$ cat src/rtl/rgb_pwm.sv
// rgb_pwm: valid/ready colour input driving PWM status LEDs, new duty applied at period boundaries.
// Define RGB_PWM_FADE_EN to step each duty by one per period toward the latest requested colour.
module rgb_pwm #(
   parameter int DW = 8,
   parameter int PRESCALE = 16
) (
   input  logic          clk,
   input  logic          rst,
   input  logic          in_valid,
   output logic          in_ready,
   input  logic [DW-1:0] in_r,
   input  logic [DW-1:0] in_g,
   input  logic [DW-1:0] in_b,
   input  logic          en,
   output logic          led_r,
   output logic          led_g,
   output logic          led_b,
   output logic          period_start
);
   localparam int PW = PRESCALE > 1 ? $clog2(PRESCALE) : 1;
   localparam logic [DW-1:0] PMAX = {{(DW-1){1'b1}}, 1'b0};
   logic [PW-1:0] pre;
   logic [DW-1:0] phase, duty_r, duty_g, duty_b, pend_r, pend_g, pend_b;
   logic tick, boundary, xfer;
   assign tick = pre == PW'(PRESCALE - 1);
   assign boundary = tick && phase == PMAX;
   assign xfer = in_valid && in_ready;
`ifdef RGB_PWM_FADE_EN
   function automatic logic [DW-1:0] fade(input logic [DW-1:0] d, input logic [DW-1:0] t);
      return d < t ? d + 1'b1 : d > t ? d - 1'b1 : d;
   endfunction
   assign in_ready = !rst;
   always_ff @(posedge clk)
      if (rst) begin
         {pend_r, pend_g, pend_b} <= '0;
         {duty_r, duty_g, duty_b} <= '0;
      end else begin
         if (xfer) {pend_r, pend_g, pend_b} <= {in_r, in_g, in_b};
         if (boundary) {duty_r, duty_g, duty_b} <= {fade(duty_r, pend_r), fade(duty_g, pend_g), fade(duty_b, pend_b)};
      end
`else
   logic pending;
   assign in_ready = !pending && !rst;
   // a slot filled on a boundary cycle waits for the following boundary
   always_ff @(posedge clk)
      if (rst) begin
         pending <= 1'b0;
         {pend_r, pend_g, pend_b} <= '0;
         {duty_r, duty_g, duty_b} <= '0;
      end else if (boundary && pending) begin
         {duty_r, duty_g, duty_b} <= {pend_r, pend_g, pend_b};
         pending <= 1'b0;
      end else if (xfer) begin
         {pend_r, pend_g, pend_b} <= {in_r, in_g, in_b};
         pending <= 1'b1;
      end
`endif
   always_ff @(posedge clk)
      if (rst) begin
         pre <= '0;
         phase <= '0;
         {led_r, led_g, led_b} <= 3'b000;
         period_start <= 1'b0;
      end else begin
         pre <= tick ? '0 : pre + 1'b1;
         phase <= tick ? (phase == PMAX ? '0 : phase + 1'b1) : phase;
         led_r <= en && (phase < duty_r);
         led_g <= en && (phase < duty_g);
         led_b <= en && (phase < duty_b);
         period_start <= boundary;
      end
endmodule

$ cat config.mk
export PLATFORM = asap7
export DESIGN_NAME = rgb_pwm
export DESIGN_NICKNAME = d
export VERILOG_FILES = /design/src/rtl/rgb_pwm.sv
export SDC_FILE = /design/constraint.sdc
export NUM_CORES = 1
export LEC_CHECK = 0
export BUFFER_PORTS_ARGS = -buffer_cell BUFx2_ASAP7_75t_R
export CORE_MARGIN = 2
export CORE_UTILIZATION = 44
export CORNER = TC
export CTS_BUF_LIST = BUFx4_ASAP7_75t_R BUFx8_ASAP7_75t_R
export CTS_CLUSTER_DIAMETER = 40
export DETAILED_ROUTE_END_ITERATION = 7
export GPL_TIMING_DRIVEN = 0
export PLACE_DENSITY = 0.7
export SYNTH_ARGS = -nofsm -noshare
export SYNTH_HDL_FRONTEND = slang
export SYNTH_SLANG_ARGS = --single-unit
$ cat constraint.sdc
# times in ps, capacitances in fF
create_clock -name clk -period 310 [get_ports clk]
set_input_delay 93 -clock clk [delete_from_list [all_inputs] [get_ports clk]]
set_output_delay 93 -clock clk [all_outputs]
set_load 3 [all_outputs]
$ cat asap7_excerpts/config.mk
# From asap7/config.mk (excerpt)
# A value set with ?= is a default, which the design's own settings replace.
export DONT_USE_CELLS          = *x1p*_ASAP7* *xp*_ASAP7*
export DONT_USE_CELLS          += SDF* ICG*
export IO_PLACER_H             ?= M4
export IO_PLACER_V             ?= M5
export MIN_ROUTING_LAYER       ?= M2
export MIN_CLK_ROUTING_LAYER   ?= M4
export MAX_ROUTING_LAYER       ?= M7
$ cat asap7_excerpts/tech.lef
# From asap7/lef/asap7_tech_1x_201209.lef (excerpt)
LAYER M1
  TYPE ROUTING ;
  DIRECTION VERTICAL ;
  PITCH 0.036 ;
  WIDTH 0.018 ;
END M1
LAYER M2
  TYPE ROUTING ;
  DIRECTION HORIZONTAL ;
  WIDTH 0.018 ;
  PITCH 0.045 0.036 ;
END M2
LAYER M3
  TYPE ROUTING ;
  DIRECTION VERTICAL ;
  PITCH 0.036 ;
  WIDTH 0.018 ;
END M3
LAYER M4
  TYPE ROUTING ;
  DIRECTION HORIZONTAL ;
  PITCH 0.048 ;
  WIDTH 0.024 ;
END M4
LAYER M5
  TYPE ROUTING ;
  DIRECTION VERTICAL ;
  PITCH 0.048 ;
  WIDTH 0.024 ;
END M5
LAYER M6
  TYPE ROUTING ;
  DIRECTION HORIZONTAL ;
  PITCH 0.064 ;
  WIDTH 0.032 ;
END M6
LAYER M7
  TYPE ROUTING ;
  DIRECTION VERTICAL ;
  PITCH 0.064 ;
  WIDTH 0.032 ;
  TYPE ROUTING ;
  DIRECTION VERTICAL ;
END M7
# From asap7/lef/asap7sc7p5t_28_R_1x_220121a.lef (excerpt)
SITE asap7sc7p5t
  CLASS CORE ;
  SIZE 0.054 BY 0.270 ;
END asap7sc7p5t
$ cat asap7_excerpts/setRC.tcl
# From asap7/setRC.tcl (excerpt)
# kohm/um and fF/um, for estimates until the routed wires are extracted.
set_layer_rc -layer M2 -resistance 4.62311E-02 -capacitance 1.84542E-01
set_layer_rc -layer M3 -resistance 3.63251E-02 -capacitance 1.53955E-01
set_layer_rc -layer M4 -resistance 2.03083E-02 -capacitance 1.89434E-01
set_layer_rc -layer M5 -resistance 1.93005E-02 -capacitance 1.71593E-01
set_layer_rc -layer M6 -resistance 1.18619E-02 -capacitance 1.76146E-01
set_layer_rc -layer M7 -resistance 1.25311E-02 -capacitance 1.47030E-01
set_wire_rc -signal -resistance 3.23151E-02 -capacitance 1.73323E-01
set_wire_rc -clock -resistance 5.13971E-02 -capacitance 1.44549E-01
$ cat asap7_excerpts/cells.lib
/* Parts of the Liberty data used for synthesis and timing (excerpt, values as in the source).
   Cells: for some kinds of gate, the type with the most instances after synthesis (run 1). It also
   covers part of the worst setup path after synthesis (run 1). Delay tables are given for some arcs
   of that path, cut to the rows and columns near its slews and loads. Further tables are examples,
   with their first few index points only. Units and nominal conditions, the same in each file, are
   given once. Other cells, attributes and tables are omitted. */
/* asap7/lib/NLDM/asap7sc7p5t_INVBUF_RVT_TT_nldm_220122.lib.gz */
library (asap7sc7p5t_INVBUF_RVT_TT_nldm_211120) {
  delay_model : table_lookup;
  capacitive_load_unit (1,ff);
  leakage_power_unit : "1pW";
  time_unit : "1ps";
  voltage_unit : "1V";
  nom_temperature : 25;
  nom_voltage : 0.7;
  operating_conditions (PVT_0P7V_25C) {
    process : 1;
    temperature : 25;
    voltage : 0.7;
  }
  lu_table_template (delay_template_7x7_x1) {
    variable_1 : input_net_transition;
    variable_2 : total_output_net_capacitance;
  }
  cell (BUFx2_ASAP7_75t_R) {
    area : 0.0729;
    pin (Y) {
      direction : output;
      function : "A";
      timing () {
        related_pin : "A";
        timing_sense : positive_unate;
        timing_type : combinational;
        cell_rise (delay_template_7x7_x1) {
          index_1 ("10, 20, 40");
          index_2 ("2.88, 5.76");
          values ( \
            "22.2233, 28.3809", \
            "25.515, 31.5351", \
            "31.04, 37.1229" \
          );
        }
        cell_fall (delay_template_7x7_x1) {
          index_1 ("5, 10");
          index_2 ("2.88, 5.76, 11.52");
          values ( \
            "21.5177, 26.7805, 36.4587", \
            "23.2247, 28.4881, 38.1668" \
          );
        }
      }
    }
    pin (A) {
      direction : input;
      capacitance : 0.534279;
      rise_capacitance : 0.534279;
      fall_capacitance : 0.53423;
    }
  }
  cell (INVx1_ASAP7_75t_R) {
    area : 0.04374;
    leakage_power () {
      value : 51.1588;
    }
    pin (Y) {
      direction : output;
      function : "!A";
      timing () {
        related_pin : "A";
        timing_sense : negative_unate;
        timing_type : combinational;
        cell_rise (delay_template_7x7_x1) {
          index_1 ("10, 20, 40");
          index_2 ("1.44, 2.88, 5.76");
          values ( \
            "11.6159, 17.3129, 28.738", \
            "15.2686, 21.1646, 32.4575", \
            "20.6986, 28.2361, 39.9619" \
          );
        }
      }
    }
    pin (A) {
      direction : input;
      capacitance : 0.619928;
      rise_capacitance : 0.619928;
      fall_capacitance : 0.619647;
    }
  }
}
/* asap7/lib/NLDM/asap7sc7p5t_SEQ_RVT_TT_nldm_220123.lib */
library (asap7sc7p5t_SEQ_RVT_TT_nldm_220123) {
  power_lut_template (passive_power_template_7x1) {
    variable_1 : input_transition_time;
  }
  cell (DFFHQNx1_ASAP7_75t_R) {
    area : 0.2916;
    leakage_power () {
      value : 229.737;
    }
    pin (QN) {
      direction : output;
      function : "IQN";
    }
    pin (CLK) {
      direction : input;
      capacitance : 0.474736;
      rise_capacitance : 0.474467;
      fall_capacitance : 0.474736;
      internal_power () {
        when : "(!D * !QN)";
        fall_power (passive_power_template_7x1) {
          index_1 ("5, 10");
          values ( \
            "0.573837, 0.570405" \
          );
        }
      }
    }
    pin (D) {
      direction : input;
      capacitance : 0.558822;
      rise_capacitance : 0.558822;
      fall_capacitance : 0.555706;
    }
    ff (IQN,IQNN) {
      clocked_on : "CLK";
      next_state : "!D";
    }
  }
}
/* asap7/lib/NLDM/asap7sc7p5t_SIMPLE_RVT_TT_nldm_211120.lib.gz */
library (asap7sc7p5t_SIMPLE_RVT_TT_nldm_211120) {
  lu_table_template (delay_template_7x7_x1) {
    variable_1 : input_net_transition;
    variable_2 : total_output_net_capacitance;
  }
  cell (AND2x2_ASAP7_75t_R) {
    area : 0.08748;
    pin (Y) {
      direction : output;
      function : "(A * B)";
      timing () {
        related_pin : "B";
        timing_sense : positive_unate;
        timing_type : combinational;
        cell_rise (delay_template_7x7_x1) {
          index_1 ("20, 40, 80");
          index_2 ("2.88, 5.76");
          values ( \
            "27.6689, 33.958", \
            "32.8519, 39.2134", \
            "39.6315, 46.0417" \
          );
        }
      }
    }
    pin (A) {
      direction : input;
      capacitance : 0.483326;
      rise_capacitance : 0.483326;
      fall_capacitance : 0.470103;
    }
    pin (B) {
      direction : input;
      capacitance : 0.526322;
      rise_capacitance : 0.526025;
      fall_capacitance : 0.526322;
    }
  }
  cell (NAND2x1_ASAP7_75t_R) {
    area : 0.08748;
    leakage_power () {
      value : 91.2355;
    }
    pin (Y) {
      direction : output;
      function : "(!A) + (!B)";
    }
    pin (A) {
      direction : input;
      capacitance : 0.990183;
      rise_capacitance : 0.990183;
      fall_capacitance : 0.953971;
    }
    pin (B) {
      direction : input;
      capacitance : 0.990331;
      rise_capacitance : 0.988843;
      fall_capacitance : 0.990331;
    }
  }
}
# ---- After elaboration in Yosys (flattened, before gate mapping)
# Index checks and enable logic that the tools add are counted.
dict set report word_totals {
  ff_bits 65
  input_bits 28
  out_inout_bits 5
  wordCells 34
}
dict set report classes {
  n_addsub 2
  magnitude_cmp 3
  eq_ne 2
  n_mux 1
  bitwise 1
  n_reduce_logical 12
}
# operator count
set ops {}
lappend ops {{less-than comparator 8 bit} 3}
lappend ops {{adder 8 x 1 -> 8 bit, second input constant} 1}
lappend ops {{== test 8 bit, second input constant} 1}
lappend ops {{2-to-1 mux 8 bit} 1}
lappend ops {{logical AND 1 bit} 7}
lappend ops {{adder 4 x 1 -> 4 bit, second input constant} 1}
lappend ops {{== test 4 bit, second input constant} 1}
lappend ops {{OR reduction 2 bit} 2}
lappend ops {{zero test 1 bit} 2}
lappend ops {{AND reduction 2 bit} 1}
lappend ops {{NOT 1 bit} 1}

# ---- Depth between registers and ports, before layout
# Gate-level depths: netlist (run 1).
dict set report depth {
  ltp_word 5
  mapped_depth 7
  depth_no_buf 5
}

# ---- Worst setup path before layout (run 1)
# Ideal clock, no wire load.
dict set report synth_path {
  path_type {in2out}
  start {input port rst}
  end {output port in_ready}
  arrival_time_ps 205.6
  required_ps 217.0
  path_slack_ps 11.4
  cell_stages 4
  path_buffers 2
  path_cell_list {BUFx2 -> INVx1 -> BUFx2 -> AND2x2}
}
dict set report synth_via {
  elab_chain_len 2
}
# element line_no
set synth_rtl {}
lappend synth_rtl {{start: declaration} 8} ;# input logic rst,
lappend synth_rtl {{zero test 1 bit} 43} ;# assign in_ready = !pending && !rst;
lappend synth_rtl {{logical AND 1 bit} 43}
lappend synth_rtl {{end: declaration} 10} ;# output logic in_ready,
# No other way between the ends.

# ---- Worst setup path in the final report (run 1)
# Same ends and word-level chain as after synthesis.

# ---- Use of the excerpt's cells after synthesis (run 1)
# cell_type count total_area_um2
set synth_cells_by_type {}
lappend synth_cells_by_type {INVx1 72 3.149}
lappend synth_cells_by_type {DFFHQNx1 65 18.954}
lappend synth_cells_by_type {NAND2x1 33 2.887}
lappend synth_cells_by_type {BUFx2 11 0.802}
lappend synth_cells_by_type {AND2x2 9 0.787}
lappend synth_cells_by_type {{other types (22)} 150 16.125}
lappend synth_cells_by_type {{all cells} 340 42.705}

# ---- Worst setup path after synthesis (run 1), arc by arc
# Ideal clock, no wire load.
dict set report synth_launch {
  path_type {in2out}
  input_arrival_ps 93.0
}
# cell_type pins edge_in_out input_transition_ps fanout output_load_fF cell_delay_ps
set synth_path_arcs {}
lappend synth_path_arcs {BUFx2 A->Y fall->fall 0.0 8 4.45 22.7}
lappend synth_path_arcs {INVx1 A->Y fall->rise 19.4 7 3.95 25.2}
lappend synth_path_arcs {BUFx2 A->Y rise->rise 37.9 10 5.08 35.1}
lappend synth_path_arcs {AND2x2 B->Y rise->rise 26.5 1 3.00 29.6}
dict set report synth_capture {
  arrival_time_ps 205.6
  required_ps 217.0
  path_slack_ps 11.4
}

==> results of run 1 <==
[layout make-up]
type	count	area, um^2	area share
plain buffers	17	1.633	0.03317
flip-flops and latches	65	18.95	0.3850
repair buffers	37	2.785	0.05656
clock inverters	3	0.1895	0.003850
inverters	72	3.178	0.06455
multi-input cells	186	19.06	0.3870
clock buffers	13	1.400	0.02843
well taps	70	2.041	0.04146
[power by group through the flow]
stage,combinational [mW],clock (mW),sequential (mW)
finish,0.0374,0.168,0.264
global route,0.0400,0.178,0.264
CTS,0.0345,0.170,0.264
detailed placement,0.0341,0,0.275
global placement,0.0339,0,0.274
floorplan,0.0254,0,0.274
[cell usage in the layout, fill, tap and decap left out, types with 5 or more instances in the layout]
| cell type | n |
|---|---|
| BUFx4 | 12 |
| OR2x2 | 7 |
| AND3x1 | 9 |
| INVx1 | 71 |
| NAND2x1 | 33 |
| AO21x1 | 29 |
| DFFHQNx1 | 65 |
| XNOR2x2 | 7 |
| BUFx2 | 41 |
| OR3x1 | 32 |
| BUFx6f | 5 |
| AND2x2 | 9 |
| OA211x2 | 29 |
| BUFx3 | 8 |
[routing by layer]
| layer | track usage | wire, um |
|---|---|---|
| M7 | 0 | 0 |
| M6 | 0 | 0 |
| M5 | 0.01621 | 22 |
| M4 | 0.02193 | 57 |
| M3 | 0.08563 | 332 |
| M2 | 0.1094 | 319 |
[worst min-delay path by stage]
stage               startpoint   endpoint  cells past startpoint
floorplan               pre[3]     pre[3]                      2
global placement        pre[3]     pre[3]                      2
detailed placement      pre[3]     pre[3]                      2
CTS                    in_r[1]  pend_r[1]                      2
global route           in_g[2]  pend_g[2]                      2
finish                 in_g[3]  pend_g[3]                      2
[registers in the layout, indices dropped and copies added (netlist names)]
name and count:
led_b 1, pend_b 8, phase 8, pending 1, duty_r 8, period_start 1, duty_b 8, led_g 1
duty_g 8, pend_g 8, pre 4, pend_r 8, led_r 1
[through the flow]
step                      std cells  worst slack (ps)
after global placement          441            -24.03
after detailed placement        441            -25.32
after global routing            463            0.2443
after floorplan                 340             11.42
final                           463             7.714
after CTS                       457            0.1797
[cell families after synthesis]
family,Yosys count
AND/OR/NAND/NOR,97
buffers and inverters,89
AO/OA/AOI/OAI,76
flip-flops,65
XOR/XNOR,9
adder cells (fa/ha/maj),4
[what timing repair did]
action,CTS,global route
setup buffers,0,6
endpoints found under the hold margin,0,0
resized for setup,3,3
endpoints found under the setup margin,1,21
==> flow_metrics.py, run 1 <==
metrics = {
    "sta": {
        "clock.fmax_ghz": 3.308,
        "fin_crit_sh": 0.9751,
        "finalHoldViolCount": 0,
        "tns_ps": 0,
        "period_minus_slack_ps": 302.3,
        "maxSlewHeadroom": 0.7852,
        "hold_slack_ps": 50.52,
        "rsz0062_at_grt": "false",
        "finalSetupViolCount": 0,
        "drv_slew": 0,
        "finalClockSkew_ps": 4.293,
        "worstMarginPinSlew_ps": 68.74,
    },
    "finish": {
        "n_antenna_cell": 0,
        "layout-area-overhead-vs-synth_pct": 15.29,
        "fill_cells": 510,
        "final_core_util": 0.5331,
        "drive_gt1_frac": 0.3410,
        "postLayoutCellArea_um2": 49.24,
        "nets": 416,
    },
    "yosys": {
        "synth_comb_area_leader": "simple AND/OR/NAND/NOR gates",
        "synth-main-ff-cell": "DFFHQNx1",
        "yosys.cell_types.count": 27,
        "syn-cell-area_um2": 42.71,
        "synth_fp_nets": 368,
        "yosys_warnings": 1,
        "synth_top_area_cell": "DFFHQNx1",
        "ys_seq_area_frac": 0.4438,
        "synth_top_area_frac": 0.4438,
        "synth_xor_area_frac": 0.03380,
        "synth_top_cells_by_count": "72 x INVx1, 65 x DFFHQNx1, 33 x NAND2x1",
        "synth_compound_area_frac": 0.1997,
        "synth-simple-area-share": 0.2001,
        "synth-seq-cells": 65,
        "synthTopCellsByArea": "DFFHQNx1 44%, OA211x2 7.9%, INVx1 7.4%",
        "synthCells": 340,
        "avgSynthCellArea_um2": 0.1256,
        "ys_async_sr_fraction": 0,
        "yosys.area_share.adder": 0.01229,
        "yosys.cell_count.top_type": "INVx1",
    },
    "place": {
        "gp_congestion": 0.5495,
        "place_area_um2": 47.01,
        "dp_hpwl_um": 553.5,
        "io_buffers": 31,
    },
    "setup_path": {
        "start_kind": "input port",
        "reg2regPathDepth": 6,
        "crit_path_end_kind": "output pin",
        "path_delay_family": "buffers and inverters",
        "cp.depth": 5,
        "startpoint": "rst",
        "path_class": "input port to output pin",
        "cp.required_ps": 217,
        "reg2reg_slack_ps": 10,
        "worstPathCellList": "BUFx2 > INVx3 > BUFx6f > AND2x2 > BUFx2",
        "path_buf_inv": 4,
        "r2r-end": "duty_g[1]",
        "rr_startpoint": "phase[2]",
        "crit_arrival_ps": 209,
        "crit_path_frequent_cell": "BUFx2",
        "slowest_stage": "BUFx2",
        "worst-path-max-fanout": 10,
        "critical_path.max_stage_delay_ps": 26,
        "cp-endpoint": "in_ready",
    },
    "drt": {
        "dr.first_iter.drc_count": 103,
        "totalWireLength_um": 732,
        "wire_per_inst_um": 1.581,
        "drtAntennaViolNets": 0,
        "drc_errors": 0,
        "first_pass_iters": 4,
        "vias": 2774,
        "vias_per_cell": 5.991,
    },
    "global_routing": {
        "grt_start_max_net_pins": 11,
        "grtUsageTotal": 0.04749,
        "grt_pass1_vias": 2588,
        "grt_pass1_wl_mm": 1.200,
        "grt_overflow": 0,
    },
    "floorplan": {
        "rows": 35,
        "die_x_um": 13.85,
        "fp.dieArea_um2": 191.9,
        "dieHeight_um": 13.85,
        "boundaryPins": 33,
        "core_um2": 92.36,
        "initial_utilization": 0.4624,
    },
    "cts": {
        "postCtsHoldBufs": 0,
        "h-tree-depth": 3,
        "clkTransAtPathRegs_ps": 21,
        "clock_latency_ps": 61,
        "clk_path_buf_depth": 2,
        "cts.sinks": 65,
        "cts_tree": "built",
        "numCtsBuffers": 9,
        "cts-root-buf": "BUFx4",
    },
    "power": {
        "p_total_mw": 0.4696,
        "p_switching_mw": 0.1082,
        "p_leak_nw": 48.16,
        "power_density_nw_per_um2": 9538,
        "pwr-share-comb": 0.080,
        "ir_worst_vdd_mv": 2.548,
        "power_switching_share": 0.2304,
        "p_int_mw": 0.3614,
        "seqPwrFrac": 0.562,
        "clockPowerShare": 0.358,
    },
    "worst_hold_path": {
        "hold_path.class": "input port to flip-flop",
    },
    "run_status": {
        "status": "completed",
    },
    "flow_run": {
        "max_cap_viol_count": 0,
    },
}
No activity file was read; power rests on OpenSTA's default activity.
==> inputs of run 2 (changes only) <==
--- a/config.mk
+++ b/config.mk
@@ -6,6 +6,8 @@
 export NUM_CORES = 1
 export LEC_CHECK = 0
 export BUFFER_PORTS_ARGS = -buffer_cell BUFx2_ASAP7_75t_R
+export CELL_PAD_IN_SITES_DETAIL_PLACEMENT = 0
+export CELL_PAD_IN_SITES_GLOBAL_PLACEMENT = 1
 export CORE_MARGIN = 2
 export CORE_UTILIZATION = 44
 export CORNER = TC
@@ -13,7 +15,7 @@
 export CTS_CLUSTER_DIAMETER = 40
 export DETAILED_ROUTE_END_ITERATION = 7
 export GPL_TIMING_DRIVEN = 0
-export PLACE_DENSITY = 0.7
+export PLACE_DENSITY = 0.83
 export SYNTH_ARGS = -nofsm -noshare
 export SYNTH_HDL_FRONTEND = slang
 export SYNTH_SLANG_ARGS = --single-unit
==> flow_metrics.py, run 2 (synthesized netlist as in run 1, its figures left out) <==
metrics = {
    "run_status": {
        "status": "completed",
    },
    "sta": {
        "rsz0062_at_grt": "false",
        "clock.fmax_ghz": 3.336,
        "drv_slew": 0,
        "finalHoldViolCount": 0,
        "finalClockSkew_ps": 3.576,
        "worstMarginPinSlew_ps": 69.04,
        "hold_slack_ps": 50.45,
        "tns_ps": 0,
        "finalSetupViolCount": 0,
        "maxSlewHeadroom": 0.7842,
        "fin_crit_sh": 0.9671,
        "period_minus_slack_ps": 299.8,
    },
    "finish": {
        "final_core_util": 0.5301,
        "layout-area-overhead-vs-synth_pct": 14.65,
        "nets": 412,
        "fill_cells": 528,
        "final-instance-count-excl-fill": 458,
        "mostFrequentLayoutCell": "INVx1",
        "final_cell_mix": "71 x INVx1, 65 x DFFHQNx1, 41 x BUFx2",
        "drive_gt1_frac": 0.3325,
        "n_antenna_cell": 0,
    },
    "power": {
        "p_leak_nw": 47.80,
        "ir_worst_vdd_mv": 2.921,
        "power_density_nw_per_um2": 9749,
    },
    "drt": {
        "first_pass_iters": 4,
        "drtAntennaViolNets": 0,
        "vias": 2757,
        "wl_m3_um": 311,
        "dr.first_iter.drc_count": 75,
        "wire_per_inst_um": 1.605,
        "m2_length_um": 336,
        "totalWireLength_um": 735,
        "drc_errors": 0,
        "vias_per_cell": 6.020,
        "wl_m4_um": 55,
    },
    "setup_path": {
        "cp.required_ps": 359,
        "startpoint": "pre[1]",
        "path_class": "flip-flop to flip-flop",
        "rr_startpoint": "pre[1]",
        "crit_arrival_ps": 349,
        "crit_path_end_kind": "flip-flop",
        "worst-path-max-fanout": 10,
        "start_kind": "flip-flop",
    },
    "worst_hold_path": {
        "hold_path.class": "input port to flip-flop",
        "worstHoldStart": "in_r[0]",
    },
    "global_routing": {
        "grt_overflow": 0,
        "grt_start_max_net_pins": 11,
        "grt_pass1_wl_mm": 1.205,
        "grtUsageTotal": 0.04818,
        "grt_pass1_vias": 2546,
    },
    "cts": {
        "clock_latency_ps": 61,
        "cts.sinks": 65,
        "h-tree-depth": 3,
        "numCtsBuffers": 9,
        "clk_path_buf_depth": 2,
        "postCtsHoldBufs": 0,
        "cts_tree": "built",
        "cts-root-buf": "BUFx4",
        "clkTransAtPathRegs_ps": 21,
    },
    "place": {
        "dp_hpwl_um": 557.6,
        "placedCellCount": 441,
        "io_buffers": 31,
        "gp_congestion": 0.5456,
    },
    "floorplan": {
        "die_x_um": 13.85,
        "boundaryPins": 33,
        "rows": 35,
        "initial_utilization": 0.4624,
        "core_um2": 92.36,
        "fp.dieArea_um2": 191.9,
        "dieHeight_um": 13.85,
    },
    "flow_run": {
        "max_cap_viol_count": 0,
    },
}
==> run 2: cell type report <==
cell class	instances	area [um^2]	area share
plain buffers	17	1.604	0.03276
clock buffers	13	1.545	0.03157
clock inverters	2	0.1458	0.002978
inverters	72	3.178	0.06492
multi-input cells	186	19.06	0.3892
flip-flops and latches	65	18.95	0.3871
well taps	70	2.041	0.04169
repair buffers	33	2.435	0.04973
==> run 2: timing repair <==
action / CTS / global route
endpoints found under the setup margin: 1 / 21
resized for setup: 3 / 2
setup buffers: 0 / 2
==> run 2: layer usage <==
metal / vias up / part of all wire / global-route usage
M3: 98 / 0.42 / 0.08191
M5: 0 / 0.042 / 0.02389
M4: 28 / 0.075 / 0.01950
M1: 1201 / - / -
M6: 0 / 0 / 0
M7: - / 0 / 0
M2: 1430 / 0.46 / 0.1129
==> run 2: path summary, 6_finish.rpt <==
kind	to	slack (ps)	depth (start not counted)
hold / removal	pend_r[0]	50	2
setup / recovery	duty_b[6]	10	6
hold reg to reg	pre[3]	67	2
setup reg to reg	duty_b[6]	10	6
==> run 2: per-stage QoR <==
stage | total power [mW] | cell area, um^2 | setup WS (ps)
floorplan | 0.2990 | 42.70 | 11.42
global placement | 0.3085 | 47.01 | -25.80
detailed placement | 0.3088 | 47.01 | -26.60
CTS | 0.4785 | 48.74 | 0.07233
global route | 0.4909 | 48.96 | 2.529
finish | 0.4773 | 48.96 | 10.20
==> run 2: worst max-delay path, cell delays in order (launching register included) <==
cell and delay, ps:
DFFHQNx1 66, OR4x2 63, OR2x2 34, OR3x1 40, BUFx3 36, NAND2x1 15, OA211x2 28
==> run 2: report_power, final <==
part / internal [mW] / switching [mW]
logic: 0.0186 / 0.0167
registers: 0.259 / 0.00555
clock network: 0.0924 / 0.0853
total: 0.370 / 0.108
==> inputs of run 3 (changes only) <==
==> constraint.sdc (replaced) <==
# times in ps, capacitances in fF
create_clock -name clk -period 370 [get_ports clk]
set_input_delay 111 -clock clk [delete_from_list [all_inputs] [get_ports clk]]
set_output_delay 111 -clock clk [all_outputs]
set_load 3 [all_outputs]
==> flow_metrics.py, run 3 (synthesized netlist as in run 1, its figures left out) <==
metrics = {
    "run_status": {
        "status": "completed",
    },
    "setup_path": {
        "worstPathCellList": "BUFx2 > INVx2 > BUFx2 > AND2x2 > BUFx2",
        "crit_path_frequent_cell": "BUFx2",
        "path_class": "input port to output pin",
        "crit_path_end_kind": "output pin",
        "start_kind": "input port",
        "startpoint": "rst",
        "reg2regPathDepth": 6,
        "slowest_stage": "BUFx2",
        "reg2reg_slack_ps": 63,
        "r2r-end": "duty_b[6]",
        "worst-path-max-fanout": 10,
        "cp.required_ps": 259,
        "rr_startpoint": "pre[0]",
        "crit_arrival_ps": 247,
        "cp-endpoint": "in_ready",
        "critical_path.max_stage_delay_ps": 36,
    },
    "cts": {
        "cts.repair.resized": 1,
        "postCtsHoldBufs": 0,
        "cts-root-buf": "BUFx4",
        "cts.sinks": 65,
        "h-tree-depth": 3,
        "cts_setup_buffers": 0,
        "clock_latency_ps": 61,
        "clkTransAtPathRegs_ps": 21,
        "clk_path_buf_depth": 2,
        "numCtsBuffers": 9,
        "cts_tree": "built",
    },
    "finish": {
        "final-instance-count-excl-fill": 456,
        "seqCellArea_um2": 18.95,
        "mostFrequentLayoutCell": "INVx1",
        "final_cell_mix": "71 x INVx1, 65 x DFFHQNx1, 42 x BUFx2",
        "fill_cells": 530,
        "n_antenna_cell": 0,
        "layout-area-overhead-vs-synth_pct": 14.07,
        "nets": 410,
        "multiInputGateArea_um2": 19.04,
        "drive_gt1_frac": 0.3264,
    },
    "power": {
        "power_density_nw_per_um2": 8192,
        "ir_worst_vdd_mv": 2.439,
        "p_leak_nw": 47.44,
        "p_total_mw": 0.3990,
    },
    "floorplan": {
        "core_um2": 92.36,
        "boundaryPins": 33,
        "rows": 35,
        "die_x_um": 13.85,
        "dieHeight_um": 13.85,
        "fp.dieArea_um2": 191.9,
        "initial_utilization": 0.4624,
    },
    "drt": {
        "vias": 2748,
        "wire_per_inst_um": 1.610,
        "dr.first_iter.drc_count": 86,
        "first_pass_iters": 4,
        "totalWireLength_um": 734,
        "vias_per_cell": 6.026,
        "drtAntennaViolNets": 0,
        "drc_errors": 0,
    },
    "sta": {
        "finalClockSkew_ps": 3.678,
        "fin_crit_sh": 0.9669,
        "drv_slew": 0,
        "hold_slack_ps": 67.53,
        "clock.fmax_ghz": 2.795,
        "period_minus_slack_ps": 357.8,
        "finalHoldViolCount": 0,
        "finalSetupViolCount": 0,
        "worstMarginPinSlew_ps": 69.04,
        "maxSlewHeadroom": 0.7842,
        "rsz0062_at_grt": "false",
    },
    "place": {
        "placedCellCount": 441,
        "dp_hpwl_um": 557.6,
        "io_buffers": 31,
        "gp_congestion": 0.5456,
    },
    "global_routing": {
        "grt_overflow": 0,
        "grt_pass1_wl_mm": 1.205,
        "grt_start_max_net_pins": 11,
        "grtUsageTotal": 0.04818,
        "grt_pass1_vias": 2546,
    },
    "flow_run": {
        "max_cap_viol_count": 0,
    },
    "worst_hold_path": {
        "hold_path.class": "flip-flop to flip-flop",
    },
}
run 3: worst min-delay path by stage:
stage                endpoint    start  slack (ps)  cells past startpoint
global placement       pre[3]   pre[3]          66                      2
floorplan              pre[3]   pre[3]          63                      2
CTS                 pend_r[0]  in_r[0]          67                      2
detailed placement     pre[3]   pre[3]          67                      2
finish                 pre[3]   pre[3]          68                      2
global route        pend_r[3]  in_r[3]          64                      2
run 3: worst max-delay path: cells and delay by family:
family / cells / cell delay, ps
simple gates: 1 / 26
buf+inv: 4 / 106
run 3: through the flow:
stage / TNS (ps) / cell area [um^2] / util / setup slack (ps)
after floorplan: 0 / 42.70 / - / 35.42
after global placement: -1.797 / 47.01 / 0.5089 / -1.797
after detailed placement: -2.598 / 47.01 / 0.5089 / -2.598
after CTS: 0 / 48.71 / 0.5274 / 11.29
after global routing: 0 / 48.71 / 0.5274 / 2.871
final: 0 / 48.71 / 0.5274 / 12.25
run 3: per-layer routing:
layer	part of all wire	track usage	wire length, um	vias up
M2	0.46	0.1129	334	1419
M7	0	0	0	-
M3	0.43	0.08191	312	104
M6	0	0	0	0
M1	-	-	-	1197
M5	0.042	0.02389	31	0
M4	0.075	0.01950	55	28
run 3: report_power, final:
group,switching (mW),total [mW],internal [mW]
Sequential,0.00476,0.222,0.217
Combinational,0.0137,0.0287,0.0150
Clock,0.0714,0.149,0.0774
Total,0.0898,0.399,0.309
run 3: layout make-up:
cell class                 instances  share of cell area
multi-input combinational        186              0.3909
tap                               70             0.04190
buffer                            17             0.03203
timing repair buffer              31             0.04639
sequential                        65              0.3891
inverter                          72             0.06495
clock inverter                     2            0.002993
clock buffer                      13             0.03173
